File: src/rtl/card_pair_picker.sv
// Memory-game pair picker: two button selects reveal two cards, then the pair resolves as a match or a miss.
// Optional macro CARD_PICK_TIMEOUT_EN abandons a lone first pick after 2^16 idle cycles.
module card_pair_picker #(
   parameter  int NUM_CARDS   = 16,
   parameter  int FACE_W      = 3,
   parameter  int SHOW_CYCLES = 8,
   localparam int IDX_W       = $clog2(NUM_CARDS + 1)
) (
   input  logic                 new_clk,
   input  logic                 rst,
   input  logic                 north,
   input  logic [IDX_W-1:0]     point,
   input  logic [FACE_W-1:0]    face,
   output logic [IDX_W-1:0]     choose_1,
   output logic [IDX_W-1:0]     choose_2,
   output logic                 C2,
   output logic                 match_p,
   output logic                 miss_p,
   output logic [NUM_CARDS-1:0] matched_mask,
   output logic [IDX_W-1:0]     pairs,
   output logic                 all_done
);

   localparam logic [IDX_W-1:0]     NONE    = IDX_W'(NUM_CARDS);
   localparam logic [IDX_W-1:0]     HALF    = IDX_W'(NUM_CARDS / 2);
   localparam logic [7:0]           SHOW_LD = 8'(SHOW_CYCLES);
   localparam logic [NUM_CARDS-1:0] ONE_BIT = {{(NUM_CARDS-1){1'b0}}, 1'b1};

   typedef enum logic [1:0] {IDLE, ONE, SHOW, RESOLVE} state_t;

   state_t              state;
   logic                north_q;
   logic [FACE_W-1:0]   face1, face2;
   logic [7:0]          show_cnt;
`ifdef CARD_PICK_TIMEOUT_EN
   logic [15:0]         tmo_cnt;
`endif

   logic                sel_ok;
   logic [NUM_CARDS-1:0] mask_sh;
   logic [NUM_CARDS-1:0] hit1, hit2;

   // A select is a fresh press on an on-board card that is still face down.
   always_comb begin
      mask_sh = matched_mask >> point;
      sel_ok  = north && !north_q && (point < NONE) && !mask_sh[0] && !all_done;
      hit1    = ONE_BIT << choose_1;
      hit2    = ONE_BIT << choose_2;
   end

   // NOTE: every register here uses <= so all updates see the pre-edge values of their peers.
   always_ff @(posedge new_clk) begin
      if (rst) begin
         state        <= IDLE;
         north_q      <= 1'b1;
         face1        <= '0;
         face2        <= '0;
         show_cnt     <= '0;
         choose_1     <= NONE;
         choose_2     <= NONE;
         C2           <= 1'b0;
         match_p      <= 1'b0;
         miss_p       <= 1'b0;
         matched_mask <= '0;
         pairs        <= '0;
         all_done     <= 1'b0;
`ifdef CARD_PICK_TIMEOUT_EN
         tmo_cnt      <= '0;
`endif
      end else begin
         north_q  <= north;
         match_p  <= 1'b0;
         miss_p   <= 1'b0;
         all_done <= all_done | (pairs == HALF);
         case (state)
            IDLE: begin
               if (sel_ok) begin
                  choose_1 <= point;
                  face1    <= face;
                  state    <= ONE;
`ifdef CARD_PICK_TIMEOUT_EN
                  tmo_cnt  <= '0;
`endif
               end
            end
            ONE: begin
               if (sel_ok && point != choose_1) begin
                  choose_2 <= point;
                  face2    <= face;
                  show_cnt <= SHOW_LD;
                  C2       <= 1'b1;
                  state    <= SHOW;
               end
`ifdef CARD_PICK_TIMEOUT_EN
               else if (tmo_cnt == 16'hFFFF) begin
                  choose_1 <= NONE;
                  state    <= IDLE;
               end else begin
                  tmo_cnt  <= tmo_cnt + 16'd1;
               end
`endif
            end
            SHOW: begin
               // Last revealed cycle: the pulse is registered so it is high for the whole RESOLVE cycle.
               if (show_cnt <= 8'd1) begin
                  C2    <= 1'b0;
                  state <= RESOLVE;
                  if (face1 == face2) match_p <= 1'b1;
                  else                miss_p  <= 1'b1;
               end else begin
                  show_cnt <= show_cnt - 8'd1;
               end
            end
            RESOLVE: begin
               if (face1 == face2) begin
                  matched_mask <= matched_mask | hit1 | hit2;
                  if (pairs < HALF) pairs <= pairs + 1'b1;
               end
               choose_1 <= NONE;
               choose_2 <= NONE;
               state    <= IDLE;
            end
            default: state <= IDLE;
         endcase
      end
   end

endmodule

File: config.mk
export PLATFORM = ihp-sg13g2
export DESIGN_NAME = card_pair_picker
export DESIGN_NICKNAME = d
export VERILOG_FILES = /design/src/rtl/card_pair_picker.sv
export SDC_FILE = /design/constraint.sdc
export NUM_CORES = 1
export LEC_CHECK = 0
export BUFFER_PORTS_ARGS = -buffer_cell sg13g2_buf_2
export CORE_MARGIN = 20
export CORE_UTILIZATION = 47
export CTS_CLUSTER_SIZE = 7
export DETAILED_ROUTE_END_ITERATION = 10
export PLACE_DENSITY = 0.67
export SLEW_MARGIN = 0
export SYNTH_ARGS = -nofsm -noshare
export SYNTH_HDL_FRONTEND = slang
export SYNTH_SLANG_ARGS = --single-unit
File: constraint.sdc
create_clock -name new_clk -period 1.4 [get_ports new_clk]
set_input_delay 0.14 -clock new_clk [delete_from_list [all_inputs] [get_ports new_clk]]
set_output_delay 0.14 -clock new_clk [all_outputs]
set_load 0.02 [all_outputs]
==> tab_implementation.tex, run 1 <==
\begin{tabular}{lr}
\hline
Metric & Value \\
\hline
\multicolumn{2}{l}{\textbf{Outcome}} \\
Run status & completed \\
\multicolumn{2}{l}{\textbf{Synthesis}} \\
Syn Area/Cell & 16.5 um\^{}2 \\
Synth Register Bits & 52 \\
Post-synthesis cell count & 310 \\
Synth warnings & 1 \\
Register area share after synthesis & 49.8\% \\
Leading post-synthesis cells by instance count & 52 x sg13g2\_dfrbpq\_1, 39 x sg13g2\_a21oi\_1, 35 x sg13g2\_nor2\_1 \\
Main area contributors after synthesis & sg13g2\_dfrbpq\_1 50\%, sg13g2\_a21oi\_1 6.9\%, sg13g2\_nor2\_1 5.0\% \\
Flip-flop cell with the highest count after synthesis & sg13g2\_dfrbpq\_1 \\
Cell taking the most area after synthesis & sg13g2\_dfrbpq\_1 \\
Most used standard cell by instance count after synthesis & sg13g2\_dfrbpq\_1 \\
Area share of the largest cell type after synthesis & 49.8\% \\
Number of distinct library cells after synthesis & 31 \\
Synthesized area & 0.00512 mm\^{}2 \\
\multicolumn{2}{l}{\textbf{Floorplanning}} \\
Num rows & 26 \\
Chip height & 144 um \\
Die X-Extent & 144 um \\
Effective utilization at floorplan & 50.0\% \\
Die ar. & 0.0208 mm\^{}2 \\
Number of tap cells inserted & 0 \\
\# IOs & 46 \\
Placeable core area & 0.0102 mm\^{}2 \\
\multicolumn{2}{l}{\textbf{Route}} \\
Drt via density & 5.61 \\
Wire length per cell & 23.1 um \\
First-pass iteration count of the detailed router & 4 \\
Detailed-route via count & 2425 \\
Number of nets still failing antenna checks after routing & 0 \\
Number of design-rule violations left by the first detailed-router iteration & 170 \\
Total Wirelength & 10000 um \\
DRC Markers & 0 \\
\multicolumn{2}{l}{\textbf{Timing}} \\
Max Clock Skew & 0.00464 ns \\
Setup repair after global routing missed its margin & no \\
Pins Over Slew Limit & 0 \\
Number of max-fanout violations in the final report & 0 \\
TNS Setup & 0 ns \\
Final worst-path cycle share & 93.0\% \\
Worst-margin pin slew & 0.300 ns \\
Slew headroom & 88.0\% \\
Final setup violation count & 0 \\
Fin. Hold Viols & 0 \\
F\_max & 0.768 GHz \\
Shortest period the worst path allows & 1.30 ns \\
\multicolumn{2}{l}{\textbf{Place}} \\
GP Congestion & 0.510 \\
Cell count after placement & 419 \\
Half-perimeter wire length after detailed placement & 8070 um \\
Count of input and output buffers & 45 \\
\multicolumn{2}{l}{\textbf{Clock network}} \\
Maximum level of the CTS H-tree & 3 \\
Register clock-pin slew on the reported worst setup and hold paths & 0.05 ns \\
Number of clock buffers inserted by TritonCTS & 9 \\
Post CTS Setup Buffer Count & 0 \\
Sinks on Clock Net & 52 \\
Quantity of hold-fixing buffers added after cts & 0 \\
Worst-skew pair later-pin latency & 0.24 ns \\
Quantity of gates resized following cts & 0 \\
CTS root buf & sg13g2\_buf\_4 \\
CTS max path bufs & 2 \\
TritonCTS clock tree & done \\
\multicolumn{2}{l}{\textbf{Final layout}} \\
Layout Area Growth over Synthesis & 19.2\% \\
Antenna diode instance count & 0 \\
NumNets Final & 441 \\
Ratio of cells with drive above 1 in the final layout & 16.2\% \\
Layout Cells excl Fill & 432 \\
\multicolumn{2}{l}{\textbf{Setup path}} \\
Crit path DAT & 1.42 ns \\
CP bufs+invs & 2 \\
Reg-to-reg slack, setup & 0.1 ns \\
Beginning of the critical path & matched\_mask[6] \\
Launching point of the worst reg2reg path & matched\_mask[6] \\
Logic depth of the worst register-to-register path & 8 \\
Critical-path cell with the highest stage delay & sg13g2\_dfrbpq\_1 \\
Dominant cell type by count on the critical path & sg13g2\_buf\_2 \\
CP endpoint kind & register \\
Worst reg2reg endpoint & show\_cnt[0] \\
Top delay family on crit path & multiplexers \\
Highest cell delay on the worst timing path & 0.22 ns \\
Crit path cell chain & mux4\_1 > mux2\_1 > nand2\_2 > nand4\_1 > buf\_2 > buf\_2 > nand3\_1 > a21oi\_1 \\
Worst Setup Path Type & register to register \\
End of the critical path & show\_cnt[0] \\
Crit path depth & 8 \\
CP Launch Type & register \\
Worst-path maximum fanout & 8 \\
Req. time, crit path & 1.52 ns \\
\multicolumn{2}{l}{\textbf{GRT}} \\
Overall Global Routing Usage & 6.59\% \\
Remaining global-route overflow & 0 \\
Pin count of the biggest net entering global routing & 9 \\
Number of global-route vias before repair & 2496 \\
Wire length of the first global-routing pass & 15600 um \\
Initial antenna violation count & 0 \\
\multicolumn{2}{l}{\textbf{Pwr}} \\
Worst IR Drop VDD & 4240 uV \\
Post-layout total power & 0.00269 W \\
Static leakage power & 279 nW \\
PD cells & 440 mW/mm\^{}2 \\
\multicolumn{2}{l}{\textbf{Run}} \\
Max-capacitance violation count & 0 \\
\multicolumn{2}{l}{\textbf{Hold path}} \\
Worst min path class & primary input to register \\
\hline
\end{tabular}
[per-stage QoR]
step | utilization [%] | hold slack (ns) | setup slack [ns] | area (um^2)
3_3_place_gp | 58.1 | 0.289 | 0.0734 | 5950
4_1_cts | 59.6 | 0.0761 | 0.0952 | 6100
2_1_floorplan | - | 0.246 | 0.223 | 5490
3_5_place_dp | 58.1 | 0.292 | 0.00903 | 5950
5_1_grt | 59.6 | 0.0673 | 0.000879 | 6100
6_report | 59.6 | 0.0817 | 0.0980 | 6100
[layer usage]
metal / vias to the layer above / GRT usage [%] / routed length, um
Metal1: 1293 / - / -
Metal2: 1079 / 16.2 / 5200
Metal3: 53 / 10.8 / 4560
Metal4: 0 / 0 / 236
Metal5: - / 0 / 0
[worst reg2reg max path, stage delays in order, from the launching register on]
cell and delay [ns]:
sg13g2_dfrbpq_1 0.22, sg13g2_mux4_1 0.22, sg13g2_mux2_1 0.13, sg13g2_nand2_2 0.06, sg13g2_nand4_1 0.17, sg13g2_buf_2 0.16
sg13g2_buf_2 0.12, sg13g2_nand3_1 0.05, sg13g2_a21oi_1 0.06
[report_power, final]
| group | total, W | switching [W] | internal [W] |
|---|---|---|---|
| clock | 0.000570 | 0.000324 | 0.000246 |
| sequential | 0.00201 | 0.00000511 | 0.00200 |
| combinational | 0.000111 | 0.0000682 | 0.0000423 |
| total | 0.00269 | 0.000398 | 0.00229 |
[sequential cells by signal (all words and copies together) (netlist names), 2 cells and up]
signal / count
choose_1: 5
choose_2: 5
face1: 3
face2: 3
matched_mask: 16
pairs: 5
show_cnt: 8
state: 2
[worst min path at each step]
stage                                start                to  slack, ns  cells past startpoint
after floorplan                   point[1]       choose_1[1]       0.25                      2
after global placement     matched_mask[8]   matched_mask[8]       0.29                      2
after detailed placement  matched_mask[13]  matched_mask[13]       0.29                      2
after CTS                          face[0]          face1[0]       0.08                      3
after global routing               face[0]          face1[0]       0.07                      3
final                              face[0]          face1[0]       0.08                      3
[layout make-up]
| class | count | area, um^2 |
|---|---|---|
| Sequential cell | 52 | 2550 |
| Inverter | 18 | 98.0 |
| Multi-Input combinational cell | 227 | 2300 |
| Fill cell | 577 | 4140 |
| Tie cell | 52 | 377 |
| Clock inverter | 4 | 21.8 |
| Clock buffer | 9 | 131 |
| Timing Repair Buffer | 70 | 626 |
[cells by family after synthesis]
logic type | synth area share (%)
multiplexers | 4.36
other | 0.142
flip-flops | 49.8
XOR/XNOR | 3.12
buffers and inverters | 5.18
AND/OR/NAND/NOR | 25.0
AO/OA/AOI/OAI | 12.4
[layout by cell type (no fill, tap or decap), types with 7 or more instances in the layout]
cell / instances
sg13g2_o21ai_1: 17
sg13g2_nor2_1: 35
sg13g2_nand2b_1: 16
sg13g2_tiehi: 52
sg13g2_buf_2: 52
sg13g2_inv_1: 22
sg13g2_nand3_1: 11
sg13g2_dfrbpq_1: 51
sg13g2_nor3_1: 14
sg13g2_xor2_1: 7
sg13g2_and2_1: 10
sg13g2_buf_4: 10
sg13g2_a21oi_1: 39
sg13g2_nand2_1: 25
sg13g2_buf_1: 16
No activity file was read; power rests on OpenSTA's default activity.
==> run 2: changes to the inputs <==
--- a/config.mk
+++ b/config.mk
@@ -10,7 +10,7 @@
 export CORE_UTILIZATION = 47
 export CTS_CLUSTER_SIZE = 7
 export DETAILED_ROUTE_END_ITERATION = 10
-export PLACE_DENSITY = 0.67
+export PLACE_DENSITY = 0.7
 export SLEW_MARGIN = 0
 export SYNTH_ARGS = -nofsm -noshare
 export SYNTH_HDL_FRONTEND = slang
==> constraint.sdc (replaced) <==
create_clock -name new_clk -period 1.09 [get_ports new_clk]
set_input_delay 0.109 -clock new_clk [delete_from_list [all_inputs] [get_ports new_clk]]
set_output_delay 0.109 -clock new_clk [all_outputs]
set_load 0.02 [all_outputs]
==> run 2 against run 1 <==
The run now ends with setup timing unresolved. Cell area rose by 15%. Critical path depth did not move. Core utilization rose by 8.7 points. Clock power rose by 38%. Wire length rose by 13%. Non-clock buffer count rose by 63. Worst setup slack got worse by 0.21 ns. Cell count rose by 15%. Die area did not move. Highest routed layer unchanged.
==> tab_implementation.tex, run 2 (same netlist as run 1, synthesis figures left out) <==
\begin{tabular}{lr}
\hline
Metric & Value \\
\hline
\multicolumn{2}{l}{\textbf{Floorplanning}} \\
Num rows & 26 \\
Placeable core area & 0.0102 mm\^{}2 \\
Chip height & 144 um \\
Effective utilization at floorplan & 50.0\% \\
Die X-Extent & 144 um \\
\# IOs & 46 \\
Die ar. & 0.0208 mm\^{}2 \\
Number of tap cells inserted & 0 \\
\multicolumn{2}{l}{\textbf{Hold path}} \\
Worst min path class & primary input to register \\
Hold Path Sink & face1[0] \\
Worst hold start & face[0] \\
Count of cells along the worst hold path & 3 \\
\multicolumn{2}{l}{\textbf{Final layout}} \\
Commonest cells after routing, fill and taps aside & 70 x sg13g2\_buf\_1, 57 x sg13g2\_buf\_2, 52 x sg13g2\_tiehi \\
Antenna diode instance count & 0 \\
Layout Area Growth over Synthesis & 36.6\% \\
NumNets Final & 504 \\
Top reg by flops & matched\_mask \\
Ratio of cells with drive above 1 in the final layout & 29.5\% \\
Largest register FFs & 16 \\
Top flop regs & matched\_mask (16), show\_cnt (8) \\
Most common cell after layout, fill and taps aside & sg13g2\_buf\_1 \\
\multicolumn{2}{l}{\textbf{Route}} \\
Total Wirelength & 11300 um \\
Number of design-rule violations left by the first detailed-router iteration & 158 \\
Number of nets still failing antenna checks after routing & 0 \\
Detailed-route via count & 2711 \\
Wire length per cell & 22.6 um \\
DRC Markers & 0 \\
First-pass iteration count of the detailed router & 4 \\
Drt via density & 5.44 \\
\multicolumn{2}{l}{\textbf{Outcome}} \\
Run status & complete, but fails checks \\
Violated checks & setup timing \\
\multicolumn{2}{l}{\textbf{Timing}} \\
Slew headroom & 87.5\% \\
Final worst-path cycle share & 110\% \\
Setup slack of the critical path after layout & -0.110 ns \\
TNS Setup & -1.84 ns \\
Setup repair after global routing missed its margin & yes \\
Shortest period the worst path allows & 1.20 ns \\
Number of max-fanout violations in the final report & 0 \\
F\_max & 0.833 GHz \\
Fin. Hold Viols & 0 \\
Final setup violation count & 26 \\
Worst-margin pin slew & 0.314 ns \\
Pins Over Slew Limit & 0 \\
Max Clock Skew & 0.00721 ns \\
\multicolumn{2}{l}{\textbf{Pwr}} \\
Static leakage power & 243 nW \\
Post-layout total power & 0.00354 W \\
Worst IR Drop VDD & 4100 uV \\
PD cells & 507 mW/mm\^{}2 \\
\multicolumn{2}{l}{\textbf{GRT}} \\
Number of global-route vias before repair & 2767 \\
Initial antenna violation count & 0 \\
Remaining global-route overflow & 0 \\
Pin count of the biggest net entering global routing & 9 \\
Overall Global Routing Usage & 7.03\% \\
Wire length of the first global-routing pass & 16700 um \\
\multicolumn{2}{l}{\textbf{Clock network}} \\
Number of clock buffers inserted by TritonCTS & 9 \\
Register clock-pin slew on the reported worst setup and hold paths & 0.05 ns \\
CTS max path bufs & 2 \\
Quantity of hold-fixing buffers added after cts & 0 \\
Sinks on Clock Net & 52 \\
Maximum level of the CTS H-tree & 3 \\
TritonCTS clock tree & done \\
Worst-skew pair later-pin latency & 0.24 ns \\
CTS root buf & sg13g2\_buf\_4 \\
\multicolumn{2}{l}{\textbf{Setup path}} \\
Worst reg2reg endpoint & face2[2] \\
Worst Setup Path Type & register to register \\
Worst-path maximum fanout & 8 \\
Launching point of the worst reg2reg path & matched\_mask[3] \\
Crit path DAT & 1.32 ns \\
Req. time, crit path & 1.21 ns \\
CP Launch Type & register \\
Reg-to-reg slack, setup & -0.11 ns \\
CP endpoint kind & register \\
Logic depth of the worst register-to-register path & 8 \\
\multicolumn{2}{l}{\textbf{Place}} \\
Count of input and output buffers & 45 \\
GP Congestion & 0.514 \\
Half-perimeter wire length after detailed placement & 8560 um \\
\multicolumn{2}{l}{\textbf{Run}} \\
Max-capacitance violation count & 0 \\
\hline
\end{tabular}
==> run 2: power breakdown <==
group	switching [W]	total [W]	internal, W
logic	0.000105	0.000179	0.0000739
registers	0.00000505	0.00258	0.00257
clock network	0.000440	0.000787	0.000347
total	0.000550	0.00354	0.00299
==> run 2: final cells by class <==
class	count	area [um^2]
inverters	18	98.0
flip-flops and latches	52	2590
clock buffers	12	152
clock inverters	4	21.8
repair buffers	133	1230
tie cells	52	377
multi-input cells	227	2530
fillers	504	3250
==> run 2: timing repair <==
| action | 4_1_cts | 5_1_grt |
|---|---|---|
| setup buffers | 8 | 10 |
| setup endpoints to repair | 42 | 49 |
| pin swaps | 9 | 21 |
| resized for setup | 19 | 42 |
==> run 2: stage by stage <==
| stage | hold slack [ns] | instance area (um^2) | utilization (%) | cells | setup WS, ns |
|---|---|---|---|---|---|
| finish | 0.0526 | 6990 | 68.3 | 498 | -0.110 |
| global route | 0.0359 | 6990 | 68.3 | 498 | -0.168 |
| CTS | 0.0429 | 6690 | 65.4 | 490 | -0.102 |
| detailed placement | 0.288 | 6350 | 62.0 | 466 | -0.250 |
| global placement | 0.285 | 6350 | 62.0 | 466 | -0.231 |
| floorplan | 0.208 | 5590 | - | 361 | -0.0482 |
==> run 2: routing by layer <==
metal	share of wire [%]	track usage, %	vias to the layer above	wire length [um]
Metal5	0	0	-	0
Metal1	-	-	1424	-
Metal2	49	16.3	1232	5550
Metal4	2.8	0	0	317
Metal3	48	12.3	55	5390
==> run 2: how the worst max path moves through the flow <==
stage | startpoint | endpoint | slack [ns] | cells after the start
6_report | matched_mask[3] | face2[2] | -0.11 | 8
5_1_grt | matched_mask[14] | face2[2] | -0.17 | 8
4_1_cts | matched_mask[6] | face2[2] | -0.10 | 8
3_5_place_dp | point[0] | face2[2] | -0.25 | 8
3_3_place_gp | point[0] | choose_2[0] | -0.23 | 8
2_1_floorplan | matched_mask[15] | face2[0] | -0.05 | 7
==> run 2: critical path: stages, from the launching register on <==
cell and delay (ns):
sg13g2_dfrbpq_2 0.19, sg13g2_mux4_1 0.21, sg13g2_mux2_1 0.13, sg13g2_nand2_2 0.04
sg13g2_nand4_1 0.08, sg13g2_buf_2 0.11, sg13g2_buf_8 0.09, sg13g2_mux2_1 0.14
sg13g2_and2_1 0.09
==> run 3: changes to the inputs <==
--- a/config.mk
+++ b/config.mk
@@ -10,7 +10,7 @@
 export CORE_UTILIZATION = 47
 export CTS_CLUSTER_SIZE = 7
 export DETAILED_ROUTE_END_ITERATION = 10
-export PLACE_DENSITY = 0.7
+export PLACE_DENSITY_LB_ADDON = 0.05
 export SLEW_MARGIN = 0
 export SYNTH_ARGS = -nofsm -noshare
 export SYNTH_HDL_FRONTEND = slang
==> run 3 against run 2 <==
The run still ends with setup timing unresolved. Cell count down 0.20%. Combinational power up 2%. Sequential cell count unchanged. Largest cell class unchanged.
==> tab_implementation.tex, run 3 (same netlist as run 1, synthesis figures left out) <==
\begin{tabular}{lr}
\hline
Metric & Value \\
\hline
\multicolumn{2}{l}{\textbf{Outcome}} \\
Run status & complete, but fails checks \\
Violated checks & setup timing \\
\multicolumn{2}{l}{\textbf{Setup path}} \\
Crit path depth & 7 \\
Worst-path maximum fanout & 5 \\
Top delay family on crit path & simple AND/OR/NAND/NOR gates \\
Crit path DAT & 1.35 ns \\
CP endpoint kind & register \\
Crit path cell chain & mux4\_1 > mux2\_1 > nand2\_2 > nand4\_1 > buf\_2 > nor3\_1 > a21o\_1 \\
CP bufs+invs & 1 \\
Logic depth of the worst register-to-register path & 7 \\
Worst Setup Path Type & register to register \\
Beginning of the critical path & matched\_mask[3] \\
End of the critical path & choose\_2[3] \\
Worst reg2reg endpoint & choose\_2[3] \\
Highest cell delay on the worst timing path & 0.19 ns \\
Critical-path cell with the highest stage delay & sg13g2\_dfrbpq\_2 \\
Reg-to-reg slack, setup & -0.14 ns \\
Req. time, crit path & 1.21 ns \\
CP Launch Type & register \\
Launching point of the worst reg2reg path & matched\_mask[3] \\
\multicolumn{2}{l}{\textbf{Final layout}} \\
Largest register FFs & 16 \\
Layout Cells excl Fill & 497 \\
Ratio of cells with drive above 1 in the final layout & 29.0\% \\
NumNets Final & 503 \\
Commonest cells after routing, fill and taps aside & 72 x sg13g2\_buf\_1, 53 x sg13g2\_buf\_2, 52 x sg13g2\_tiehi \\
Antenna diode instance count & 0 \\
Top reg by flops & matched\_mask \\
Most common cell after layout, fill and taps aside & sg13g2\_buf\_1 \\
Top flop regs & matched\_mask (16), show\_cnt (8) \\
Filler Cells Inserted & 521 \\
Layout Area Growth over Synthesis & 36.1\% \\
\multicolumn{2}{l}{\textbf{Floorplanning}} \\
Die X-Extent & 144 um \\
Num rows & 26 \\
Die ar. & 0.0208 mm\^{}2 \\
Number of tap cells inserted & 0 \\
\# IOs & 46 \\
Chip height & 144 um \\
Placeable core area & 0.0102 mm\^{}2 \\
Effective utilization at floorplan & 50.0\% \\
\multicolumn{2}{l}{\textbf{Timing}} \\
Final worst-path cycle share & 113\% \\
Slew headroom & 88.6\% \\
F\_max & 0.813 GHz \\
Setup slack of the critical path after layout & -0.140 ns \\
Final setup violation count & 28 \\
Shortest period the worst path allows & 1.23 ns \\
Max Clock Skew & 0.0105 ns \\
Number of max-fanout violations in the final report & 0 \\
Fin. Hold Viols & 0 \\
Pins Over Slew Limit & 0 \\
Worst-margin pin slew & 0.285 ns \\
Setup repair after global routing missed its margin & yes \\
Worst hold slack & 0.0575 ns \\
\multicolumn{2}{l}{\textbf{GRT}} \\
Number of global-route vias before repair & 2775 \\
Wire length of the first global-routing pass & 16700 um \\
Initial antenna violation count & 0 \\
Remaining global-route overflow & 0 \\
Overall Global Routing Usage & 7.01\% \\
Pin count of the biggest net entering global routing & 9 \\
\multicolumn{2}{l}{\textbf{Place}} \\
Half-perimeter wire length after detailed placement & 8240 um \\
Count of input and output buffers & 45 \\
Cell count after placement & 468 \\
GP Congestion & 0.524 \\
\multicolumn{2}{l}{\textbf{Run}} \\
Max-capacitance violation count & 0 \\
\multicolumn{2}{l}{\textbf{Pwr}} \\
PD cells & 508 mW/mm\^{}2 \\
Post-layout total power & 0.00354 W \\
Int Power & 0.00299 W \\
Power share of the sequential group & 72.8\% \\
Switching Share & 15.3\% \\
Switching power & 0.000543 W \\
Worst IR Drop VDD & 12200 uV \\
Portion of total power attributed to combinational logic & 5.2\% \\
Static leakage power & 241 nW \\
Portion of total power attributed to the clock network & 22.0\% \\
\multicolumn{2}{l}{\textbf{Route}} \\
Wire length per cell & 21.6 um \\
First-pass iteration count of the detailed router & 4 \\
Number of design-rule violations left by the first detailed-router iteration & 125 \\
Total Wirelength & 10800 um \\
DRT Metal2 WL & 5320 um \\
Metal4 wirelength from detailed routing & 171 um \\
DRC Markers & 0 \\
DR WL Metal3 & 5270 um \\
Number of nets still failing antenna checks after routing & 0 \\
Drt via density & 5.23 \\
Detailed-route via count & 2597 \\
\multicolumn{2}{l}{\textbf{Clock network}} \\
TritonCTS clock tree & done \\
CTS max path bufs & 2 \\
Sinks on Clock Net & 52 \\
CTS root buf & sg13g2\_buf\_4 \\
Worst-skew pair later-pin latency & 0.23 ns \\
Number of clock buffers inserted by TritonCTS & 9 \\
Maximum level of the CTS H-tree & 3 \\
Register clock-pin slew on the reported worst setup and hold paths & 0.06 ns \\
\multicolumn{2}{l}{\textbf{Hold path}} \\
Worst min path class & primary input to register \\
\hline
\end{tabular}
## run 3: changes by cell type in the layout (fill, tap and decap cells not counted), moves of 2 or more
cell | before | now
sg13g2_buf_1 | 70 | 72
sg13g2_buf_2 | 57 | 53
sg13g2_buf_8 | 7 | 9
sg13g2_dfrbpq_1 | 30 | 32
sg13g2_dfrbpq_2 | 22 | 20
sg13g2_nand2_1 | 18 | 20
sg13g2_nand2_2 | 8 | 6
sg13g2_nor2_1 | 27 | 23
sg13g2_nor2_2 | 8 | 12
## run 3: worst min-delay path: cells and delay by family
kind	cells	cell delay [ns]
AO/OA/AOI/OAI	1	0.05
buffers and inverters	1	0.07
AND/OR/NAND/NOR	1	0.03
## run 3: how the worst min path moves through the flow
stage,start,to,slack [ns],depth (start not counted)
finish,face[0],face1[0],0.06,3
floorplan,face[0],face1[0],0.21,2
global placement,face[0],face1[0],0.28,3
CTS,face[0],face1[0],0.04,3
global route,face[0],face1[0],0.03,3
detailed placement,face[0],face1[0],0.29,3
## run 3: final cells by class
| type | instances | area (um^2) | area share [%] |
|---|---|---|---|
| clock buffers | 12 | 152 | 2.19 |
| clock inverters | 4 | 21.8 | 0.313 |
| inverters | 18 | 98.0 | 1.41 |
| multi-input cells | 227 | 2520 | 36.2 |
| flip-flops and latches | 52 | 2580 | 37.1 |
| tie cells | 52 | 377 | 5.42 |
| repair buffers | 132 | 1210 | 17.3 |
## run 3: layer usage
metal	GRT usage (%)	part of all wire (%)	vias to the layer above
Metal2	16.0	49	1140
Metal5	0	0	-
Metal3	12.4	49	32
Metal4	0	1.6	0
Metal1	-	-	1425
## run 3: metrics by stage
step	setup WS, ns	TNS (ns)	utilization, %	instance area, um^2
finish	-0.140	-2.62	68.0	6970
global route	-0.176	-5.16	68.0	6970
CTS	-0.129	-2.55	65.4	6690
detailed placement	-0.226	-5.22	62.4	6390
global placement	-0.192	-4.30	62.4	6390
floorplan	-0.0482	-0.488	-	5590
## run 3: timing repair
item                       CTS  global route
pin swaps                    8             8
resized for setup           15            46
hold buffers                 0             0
setup buffers                7             6
setup endpoints to repair   34            47
## run 3: power groups by stage
stage | clock network, W | registers [W] | logic (W)
2_1_floorplan | 0 | 0.00262 | 0.000103
3_3_place_gp | 0 | 0.00261 | 0.000159
3_5_place_dp | 0 | 0.00261 | 0.000160
4_1_cts | 0.000806 | 0.00257 | 0.000168
5_1_grt | 0.000872 | 0.00257 | 0.000200
6_report | 0.000779 | 0.00258 | 0.000183
